<file path="src/rtl/exec_ctrl_if.sv">
// exec_ctrl_if: decoder/core-side enables and PC seen by the execution sequencer
interface exec_ctrl_if #(parameter int PC_W = 9);
  logic [PC_W-1:0] pc_i;
  logic [PC_W-1:0] end_pc;
  logic dec_pc_we;
  logic dec_reg_we;
  logic dec_mem_we;
  logic pc_we;
  logic reg_we;
  logic mem_we;
  modport master (
    output pc_i, end_pc, dec_pc_we, dec_reg_we, dec_mem_we,
    input  pc_we, reg_we, mem_we
  );
  modport slave (
    input  pc_i, end_pc, dec_pc_we, dec_reg_we, dec_mem_we,
    output pc_we, reg_we, mem_we
  );
endinterface

</file>
<file path="src/rtl/exec_ctrl.sv">
// exec_ctrl: run/halt/single-step sequencer gating decoder write enables; EXEC_BKPT_EN adds a PC breakpoint
module exec_ctrl #(
  parameter int PC_W  = 9,
  parameter int CYC_W = 16
) (
  input  logic             clk,
  input  logic             rst_n,
  input  logic             start_i,
  input  logic             stop_i,
  input  logic             step_i,
`ifdef EXEC_BKPT_EN
  input  logic             bkpt_en,
  input  logic [PC_W-1:0]  bkpt_pc,
`endif
  exec_ctrl_if.slave       bus,
  output logic             running,
  output logic             done,
  output logic [CYC_W-1:0] cyc_cnt
);
  typedef enum logic [2:0] {IDLE, RUN, STEP, HALT, DONE} state_t;
  state_t state, nxt;
  logic [2:0] s1, s2, s3, evt;
  logic stop_e, step_e, start_e, hit, bk, en;
  always_ff @(posedge clk or negedge rst_n) begin
    if (!rst_n) begin
      s1 <= '0;
      s2 <= '0;
      s3 <= '0;
    end else begin
      s1 <= {stop_i, step_i, start_i};
      s2 <= s1;
      s3 <= s2;
    end
  end
  assign evt = s2 & ~s3;
  assign {stop_e, step_e, start_e} = evt;
  assign hit = bus.pc_i == bus.end_pc;
`ifdef EXEC_BKPT_EN
  logic skip;
  assign bk = bkpt_en && bus.pc_i == bkpt_pc && !skip;
  // skip lets the instruction sitting on the breakpoint run once after a resume
  always_ff @(posedge clk or negedge rst_n) begin
    if (!rst_n) skip <= 1'b0;
    else if (state == HALT && nxt != HALT) skip <= 1'b1;
    else if (en) skip <= 1'b0;
  end
`else
  assign bk = 1'b0;
`endif
  assign en = (state == RUN && !hit && !bk) || state == STEP;
  always_comb begin
    nxt = state;
    case (state)
      IDLE, HALT: nxt = step_e ? STEP : start_e ? RUN : state;
      RUN:        nxt = stop_e ? HALT : bk ? HALT : hit ? DONE : RUN;
      STEP:       nxt = HALT;
      default:    nxt = DONE;
    endcase
  end
  always_ff @(posedge clk or negedge rst_n) begin
    if (!rst_n) state <= IDLE;
    else state <= nxt;
  end
  always_ff @(posedge clk or negedge rst_n) begin
    if (!rst_n) cyc_cnt <= '0;
    else if (en && cyc_cnt != '1) cyc_cnt <= cyc_cnt + 1'b1;
  end
  assign bus.pc_we  = bus.dec_pc_we & en;
  assign bus.reg_we = bus.dec_reg_we & en;
  assign bus.mem_we = bus.dec_mem_we & en;
  assign running = state == RUN;
  assign done    = state == DONE;
endmodule

</file>
<file path="src/flat_wrapper.sv">
// flat-port wrapper written by rule: the top's interface ports become plain ports
module exec_ctrl_flat 
#(
  parameter int PC_W  = 9,
  parameter int CYC_W = 16
)
  (clk, rst_n, start_i, stop_i, step_i, running, done, cyc_cnt, bus_pc_i, bus_end_pc, bus_dec_pc_we, bus_dec_reg_we, bus_dec_mem_we, bus_pc_we, bus_reg_we, bus_mem_we);
  exec_ctrl_if #(.PC_W(PC_W)) bus_i ();
  input  logic clk;
  input  logic rst_n;
  input  logic start_i;
  input  logic stop_i;
  input  logic step_i;
  output logic running;
  output logic done;
  output logic [CYC_W-1:0] cyc_cnt;
  input wire logic [$bits(bus_i.pc_i)-1:0] bus_pc_i;
  input wire logic [$bits(bus_i.end_pc)-1:0] bus_end_pc;
  input wire logic [$bits(bus_i.dec_pc_we)-1:0] bus_dec_pc_we;
  input wire logic [$bits(bus_i.dec_reg_we)-1:0] bus_dec_reg_we;
  input wire logic [$bits(bus_i.dec_mem_we)-1:0] bus_dec_mem_we;
  output wire logic [$bits(bus_i.pc_we)-1:0] bus_pc_we;
  output wire logic [$bits(bus_i.reg_we)-1:0] bus_reg_we;
  output wire logic [$bits(bus_i.mem_we)-1:0] bus_mem_we;
  assign bus_i.pc_i = bus_pc_i;
  assign bus_i.end_pc = bus_end_pc;
  assign bus_i.dec_pc_we = bus_dec_pc_we;
  assign bus_i.dec_reg_we = bus_dec_reg_we;
  assign bus_i.dec_mem_we = bus_dec_mem_we;
  assign bus_pc_we = bus_i.pc_we;
  assign bus_reg_we = bus_i.reg_we;
  assign bus_mem_we = bus_i.mem_we;
  exec_ctrl #(.PC_W(PC_W), .CYC_W(CYC_W)) u_core (.clk(clk), .rst_n(rst_n), .start_i(start_i), .stop_i(stop_i), .step_i(step_i), .bus(bus_i), .running(running), .done(done), .cyc_cnt(cyc_cnt));
endmodule
</file>
<file path="config.mk">
export PLATFORM = ihp-sg13g2
export DESIGN_NAME = exec_ctrl_flat
export DESIGN_NICKNAME = d
export VERILOG_FILES = /design/src/rtl/exec_ctrl_if.sv /design/src/rtl/exec_ctrl.sv /design/src/flat_wrapper.sv
export SDC_FILE = /design/constraint.sdc
export NUM_CORES = 1
export LEC_CHECK = 0
export BUFFER_PORTS_ARGS = -buffer_cell sg13g2_buf_2
export CORE_MARGIN = 24
export CORE_UTILIZATION = 45
export CTS_CLUSTER_SIZE = 6
export DETAILED_ROUTE_END_ITERATION = 7
export HOLD_SLACK_MARGIN = 0.1
export PLACE_DENSITY = 0.79
export SYNTH_ARGS = -nofsm -noshare
export SYNTH_HDL_FRONTEND = slang
export SYNTH_SLANG_ARGS = --single-unit
</file>
<file path="constraint.sdc">
create_clock -name clk -period 1.35 [get_ports clk]
set_clock_uncertainty 0.05 [all_clocks]
set_input_delay 0.2025 -clock clk [delete_from_list [all_inputs] [get_ports clk]]
set_output_delay 0.2025 -clock clk [all_outputs]
set_load 0.02 [all_outputs]
</file>
# Word-level counts from Yosys, hierarchy flattened
# Cells that the tools add are included.
[totals]
elab_cells = 29
latch_bits = 0
inputBits = 26
ramBits = 0
rom_bits = 0
output_inout_bits = 21
reg_bits = 28
mem_count = 0
[classes]
add_sub_neg = 1
n_lt_le_gt_ge = 0
bitwise = 5
n_reduce_logical = 6
n_div = 0
mux = 5
multipliers = 0
eq_ne = 7
n_shift = 0
[op_table]
columns = ["operator", "n"]
rows = [
  ["adder 16 x 1 -> 16 bit, second input constant", 1],
  ["!= test 16 bit, second input constant", 1],
  ["two-way mux 3 bit", 4],
  ["equality test 9 bit", 1],
  ["case mux 3 bit (3 select lines)", 1],
  ["equality test 3 x 2 -> 1 bit, second input constant", 2],
  ["AND 1 bit", 3],
  ["AND 3 bit", 1],
  ["equality test 3 x 1 -> 1 bit, second input constant", 1],
  ["equality test 3 bit, second input constant", 1],
  ["zero test 3 bit", 1],
  ["!= test 3 x 1 -> 1 bit, second input constant", 1],
  ["NOT 3 bit", 1],
  ["logical AND 1 bit", 2],
  ["OR reduction 2 bit", 1],
  ["zero test 1 bit", 1],
  ["logical OR 1 bit", 1],
]

# Logic depth before layout (Yosys ltp)
# Gate-level depths: netlist (run 1).
[depth]
word_depth = 5
mapped_depth = 7
depth_no_buf = 5

# Worst setup path before layout (run 1)
# Ideal clock, no wire load.
[synth_timing]
path_type = "flip-flop to flip-flop"
from = "reg u_core.cyc_cnt[1]"
to = "reg u_core.cyc_cnt[12]"
setup_ns = 0.125
t_arrival_ns = 1.106
path_slack_ns = 0.069
t_required_ns = 1.175
synth_period_minus_slack_ns = 1.281
path_buffers = 0
stages_incl_launch_ff = 6
cell_sequence = "dfrbpq_1 and4_2 nand4_1 or2_1 nor4_2 xor2_1"
[synth_between]
elab_chain_cells = 2
word_cells_on_any_way = 3
cone_classes = "1 x add/sub; 1 x eq/ne; 1 x reduce/logical"
[synth_rtl]
columns = ["item", "line_no", "rtl"]
rows = [
  ["start: declaration", "exec_ctrl.sv:18", "output logic [CYC_W-1:0] cyc_cnt"],
  ["start signal: assignment", "exec_ctrl.sv:66", "else if (en && cyc_cnt != '1) cyc_cnt <= cyc_cnt + 1'b1;"],
  ["parallel branches: the longest is 2 deep, another holds adder 16 x 1 -> 16 bit", "--", ""],
]
# Parallel ways; which one is timed is not known.
# A chain may end at the register's enable or synchronous reset.

# Worst setup path after layout (run 1)
[layout_timing]
from = "reg u_core.state[0]"
to = "out bus_pc_we"
[layout_between]
elab_chain_cells = 4
word_cells_on_any_way = 5
cone_classes = "2 x eq/ne; 1 x bitwise; 2 x reduce/logical"
[layout_rtl]
columns = ["item", "line_no", "rtl"]
rows = [
  ["start: declaration", "exec_ctrl.sv:21", "state_t state, nxt;"],
  ["start signal: assignment", "exec_ctrl.sv:62", "else state <= nxt;"],
  ["equality test 3 x 1 -> 1 bit", "exec_ctrl.sv:50", "assign en = (state == RUN && !hit && !bk) || state == STEP;"],
  ["logical AND 1 bit", "exec_ctrl.sv:50", ""],
  ["logical OR 1 bit *", "exec_ctrl.sv:50", ""],
  ["AND 1 bit *", "exec_ctrl.sv:68", "assign bus.pc_we = bus.dec_pc_we & en;"],
  ["end: declaration", "flat_wrapper.sv:22", "output wire logic [$bits(bus_i.pc_we)-1:0] bus_pc_we;"],
]
# Mark *: on every way between the ends. The rest lies on a longest branch, timed or not.

==> impl_metrics.json, run 1 <==
{
  "grt_max_degree": 9,
  "final_util_pct": 62.23,
  "drt_pass1_iterations": 4,
  "gp_congestion": 0.5603,
  "dp_hpwl_um": 4213,
  "hold_viol": 0,
  "fin_area_um2": 3130,
  "seq_power_share_pct": 59.0,
  "multi_input_area_um2": 1040,
  "final_nets": 223,
  "cts.reportedPaths.clkPinSlew_ns": 0.05,
  "drv_slew": 0,
  "worstPathArrival_ns": 1.01,
  "worstPathMaxFanout": 5,
  "grt_overflow": 0,
  "period_needed_ns": 1.265,
  "synthDistinctLibCells": 29,
  "hold_path_class": "reg -> reg",
  "pwr-share-comb_pct": 27.8,
  "drt-total-wl_um": 5253,
  "max_freq_ghz": 0.7905,
  "vias_per_cell": 5.815,
  "tap_cells": 0,
  "critPathKind": "reg -> out",
  "start_util_pct": 48.92,
  "antennaDiodeCount": 0,
  "endpoint_kind": "primary output",
  "cts.path.max_buffers": 2,
  "grt_pass1_wl_um": 7473,
  "syn_nets": 152,
  "synth-warning-count": 1,
  "die_area_um2": 14870,
  "wl_per_cell_um": 26.94,
  "io_pins": 47,
  "setup_viol": 0,
  "drive_above_1_share_pct": 32.82,
  "cts_tree": "done",
  "place_area_um2": 2939,
  "syn_inst": 126,
  "drv_fanout": 0,
  "p_int_mw": 1.691,
  "antenna_found_initial": 0,
  "synth_ff_type": "dfrbpq_1",
  "outcome": "finished clean",
  "rsz0062_at_grt": "true",
  "syn_avg_cell_area_um2": 19.53,
  "layout_common_cells": "48 x buf_2, 26 x dfrbpq_1, 15 x xnor2_1, 15 x buf_1",
  "drt_iter0_markers": 38,
  "postRouteAntennaNets": 0,
  "core_area_um2": 5030,
  "fp-row-count": 18,
  "switchingPower_uw": 593.7,
  "cts.sinks": 28,
  "cts-buffers-inserted": 5,
  "die_h_um": 121.9,
  "ys_ff_latch": 28,
  "ff_latch_area_um2": 1375,
  "pwr-share-clk_pct": 13.2,
  "grt_pass1_vias": 1126,
  "clock_latency_ns": 0.20,
  "tightest_slew_ns": 0.2232,
  "clockRootBuffer": "buf_4",
  "vias": 1134,
  "swShare_pct": 25.98,
  "fillCellCount": 254,
  "post-route-period-util_pct": 93.70,
  "port_buffers": 46,
  "synth-seq-area-share_pct": 55.75,
  "maxCapViolCount": 0,
  "p_leak_nw": 138.6,
  "maxSlewHeadroom_pct": 91.10,
  "powerDensity_nw_per_um2": 730.2,
  "h-tree-depth": 2,
  "crit_required_ns": 1.10,
  "track_usage_pct": 4.786,
  "final_common_cell": "buf_2",
  "worst_setup_path_start_kind": "register",
  "syn-cell-area_um2": 2460,
  "drc_errors": 0,
  "ir_drop_mv": 6.678,
  "area_growth_pct": 27.21,
  "dieWidth_um": 121.9,
  "total_power_mw": 2.285
}
cell usage after synthesis (3+ instances only):
master | count | area [µm²]
nand3_1 | 7 | 63.50
nor4_1 | 9 | 97.98
nand2b_1 | 3 | 27.22
dfrbpq_1 | 28 | 1372
and4_1 | 3 | 43.55
xor2_1 | 7 | 101.6
nor3_1 | 3 | 27.22
and2_1 | 4 | 36.29
nand2_1 | 10 | 72.58
nor2_1 | 4 | 29.03
xnor2_1 | 15 | 217.7
or4_1 | 3 | 43.55
inv_1 | 6 | 32.66
sequential cells by signal, summed over array words and instances, names as in the netlist:
name / flops
u_core.s3: 3
u_core.state: 3
u_core.s2: 3
u_core.cyc_cnt: 16
u_core.s1: 3
critical path: stages (launching register included):
cell	delay, ns
dfrbpq_2	0.21
nand2b_1	0.09
nand3_1	0.09
nor3_2	0.16
nor2_2	0.08
and2_1	0.09
buf_2	0.10
worst paths after layout:
check | start | slack [ns] | to | depth (start not counted)
setup / recovery | u_core.state[0] | 0.09 | bus_pc_we | 6
hold / removal | u_core.s1[2] | 0.15 | u_core.s2[2] | 0
setup reg to reg | u_core.cyc_cnt[1] | 0.09 | u_core.cyc_cnt[13] | 5
hold reg to reg | u_core.s1[2] | 0.15 | u_core.s2[2] | 0
max in group asynchronous | rst_n | 0.77 | u_core.cyc_cnt[13] | 2
min in group asynchronous | rst_n | 0.19 | u_core.cyc_cnt[10] | 1
power groups by stage:
stage | Clock [mW] | Combinational (mW) | Sequential, mW
floorplan | 0 | 0.291 | 1.39
global placement | 0 | 0.545 | 1.35
detailed placement | 0 | 0.561 | 1.36
CTS | 0.310 | 0.580 | 1.34
global route | 0.342 | 0.686 | 1.36
finish | 0.302 | 0.635 | 1.35
area by class of cell:
| cell class | instances | share of cell area [%] |
|---|---|---|
| Sequential cell | 28 | 43.94 |
| Multi-Input combinational cell | 89 | 33.22 |
| Timing Repair Buffer | 67 | 19.42 |
| Clock buffer | 5 | 2.319 |
| Inverter | 6 | 1.101 |
cells by family after synthesis:
family	share of synthesized area, %
muxes	1.475
and+or+nand+nor	23.75
AOI/OAI and AO/OA	3.687
DFF	55.75
buffers and inverters	2.360
xor gates and xnor gates	12.98
what timing repair did:
item                                   in CTS  in global routing
gates resized for setup                     2                  5
pin swaps                                   0                  4
hold buffers                                3                  0
endpoints found under the hold margin       3                  0
setup buffers                               0                  6
setup endpoints to repair                   3                 10
layer usage:
metal | vias to the layer above | share of wire (%) | routed length (µm) | GRT usage (%)
Metal4 | 0 | 1.0 | 53 | 0
Metal2 | 513 | 55 | 2881 | 12.54
Metal3 | 18 | 44 | 2317 | 7.240
Metal5 | - | 0 | 0 | 0
Metal1 | 603 | - | - | -
metrics by stage:
step | setup TNS, ns | worst slack (ns) | hold WS, ns | std cells
final | 0 | 0.08501 | 0.1451 | 195
after global placement | 0 | 0.1208 | 0.1338 | 181
after global routing | -0.01034 | -0.008363 | 0.1487 | 195
after floorplan | 0 | 0.06871 | 0.1336 | 126
after detailed placement | 0 | 0.07177 | 0.1342 | 181
after CTS | 0 | 0.0007963 | 0.1473 | 189
(Power assumes the default switching activity.)
==> run 2, diff against run 1 <==
CORE_ASPECT_RATIO = 0.8   (was not set)
CORE_UTILIZATION = 50   (was 45)
PLACE_DENSITY = 0.86   (was 0.79)
==> run 2 against run 1 <==
Compared with the run above:
- hold slack better by 0.0033 ns
- critical path depth unchanged
- design area grew 1.8%
- global-route usage increased by 0.37 points
- sequential power hardly changed
- sequential share of layout area down 0.78 points
- register-to-register slack lost 0.02 ns
- flip-flop and latch count did not move
- fmax is 2.9% lower
- die area decreased by 5.8%
==> impl_metrics.json, run 2 (synthesis gave the netlist of run 1 again) <==
{
  "top_register": "u_core.cyc_cnt",
  "grt_overflow": 0,
  "cts-buffers-inserted": 5,
  "start_util_pct": 55.46,
  "grt_pass1_vias": 1165,
  "crit_required_ns": 1.10,
  "ir_drop_mv": 11.77,
  "setup_viol": 0,
  "maxSlewHeadroom_pct": 90.42,
  "fin_setup_tns_ns": 0,
  "hold_depth": 0,
  "drt_pass1_iterations": 5,
  "antenna_found_initial": 0,
  "cts_tree": "done",
  "min_to": "u_core.s2[1]",
  "max_freq_ghz": 0.7675,
  "vias_per_cell": 5.864,
  "hold_viol": 0,
  "dieWidth_um": 126.4,
  "worstPathArrival_ns": 1.05,
  "wl_per_cell_um": 26.80,
  "multi_input_area_um2": 1040,
  "largest_reg_flops": 16,
  "post-route-period-util_pct": 96.51,
  "grt_max_degree": 9,
  "r2r-end": "u_core.cyc_cnt[8]",
  "min_from": "u_core.s1[1]",
  "h-tree-depth": 2,
  "postRouteAntennaNets": 0,
  "drv_fanout": 0,
  "tightest_slew_ns": 0.2402,
  "cts.path.max_buffers": 2,
  "core_area_um2": 4436,
  "r2r-start": "u_core.cyc_cnt[0]",
  "io_pins": 47,
  "fp-row-count": 15,
  "hold_path_class": "reg -> reg",
  "grt_pass1_wl_um": 7812,
  "rrSetupSlack_ns": 0.07,
  "clockRootBuffer": "buf_4",
  "final_util_pct": 71.82,
  "rsz0062_at_grt": "true",
  "ff_latch_area_um2": 1375,
  "vias": 1161,
  "period_needed_ns": 1.303,
  "final_nets": 226,
  "drt_iter0_markers": 61,
  "track_usage_pct": 5.154,
  "maxCapViolCount": 0,
  "port_buffers": 46,
  "endpoint_kind": "primary output",
  "fillCellCount": 210,
  "die_area_um2": 14000,
  "dp_hpwl_um": 4159,
  "area_growth_pct": 29.50,
  "drc_errors": 0,
  "final_common_cell": "buf_2",
  "reg2regPathDepth": 5,
  "drt-total-wl_um": 5306,
  "antennaDiodeCount": 0,
  "drive_above_1_share_pct": 31.31,
  "worstPathMaxFanout": 7,
  "outcome": "finished clean",
  "worst_setup_path_start_kind": "register",
  "cts.reportedPaths.clkPinSlew_ns": 0.05,
  "die_h_um": 110.7,
  "drv_slew": 0,
  "cts.sinks": 28,
  "clock_latency_ns": 0.19,
  "total_power_mw": 2.326,
  "layout_common_cells": "45 x buf_2, 26 x dfrbpq_1, 19 x buf_1, 15 x xnor2_1",
  "p_leak_nw": 100.4,
  "tap_cells": 0,
  "powerDensity_nw_per_um2": 730.1,
  "critPathKind": "reg -> out",
  "gp_congestion": 0.5815
}
-- run 2: timing repair --
item | in CTS | in global routing
pin swaps | 0 | 8
hold endpoints to repair | 3 | 0
setup endpoints to repair | 3 | 14
resized for setup | 2 | 8
setup buffers | 0 | 9
cloned | 0 | 0
hold buffers | 3 | 0
-- run 2: per-layer routing --
layer / wire length (µm) / global-route usage [%] / vias up
Metal3: 2245 / 7.992 / 22
Metal4: 156 / 0 / 0
Metal5: 0 / 0 / -
Metal1: - / - / 610
Metal2: 2904 / 13.20 / 529
-- run 2: where the power goes --
part / switching [mW] / total, mW / internal, mW
logic: 0.357 / 0.681 / 0.325
clock network: 0.160 / 0.297 / 0.137
registers: 0.0821 / 1.35 / 1.27
-- run 2: worst max path at each step --
stage                               to  depth (start not counted)  slack (ns)              start
finish                      bus_reg_we                          6        0.05    u_core.state[1]
global route                bus_reg_we                          6       -0.05    u_core.state[0]
CTS                         bus_mem_we                          6       0.005    u_core.state[1]
detailed placement   u_core.cyc_cnt[5]                          7        0.03        bus_pc_i[8]
global placement    u_core.cyc_cnt[11]                          5        0.09  u_core.cyc_cnt[1]
floorplan           u_core.cyc_cnt[12]                          5        0.07  u_core.cyc_cnt[1]
-- run 2: worst max-delay path, stage by stage (launching register included) --
cell and delay, ns:
dfrbpq_2 0.21, inv_1 0.07, nand2_2 0.08, a21o_2 0.19, nor2_2 0.10, and2_1 0.13
buf_8 0.09
-- run 2: through the flow --
stage	instances	setup WS (ns)	area, µm²	hold slack, ns
2_1_floorplan	126	0.06871	2460	0.1336
5_1_grt	198	-0.04551	3186	0.1613
3_5_place_dp	181	0.03163	2939	0.1373
4_1_cts	189	0.004544	3066	0.1503
3_3_place_gp	181	0.08818	2939	0.1341
6_report	198	0.04714	3186	0.1484
-- run 2: layout make-up --
| cell class | instances | share of cell area [%] |
|---|---|---|
| multi-input cells | 89 | 32.63 |
| inverters | 6 | 1.025 |
| flip-flops and latches | 28 | 43.17 |
| repair buffers | 70 | 20.90 |
| clock buffers | 5 | 2.278 |
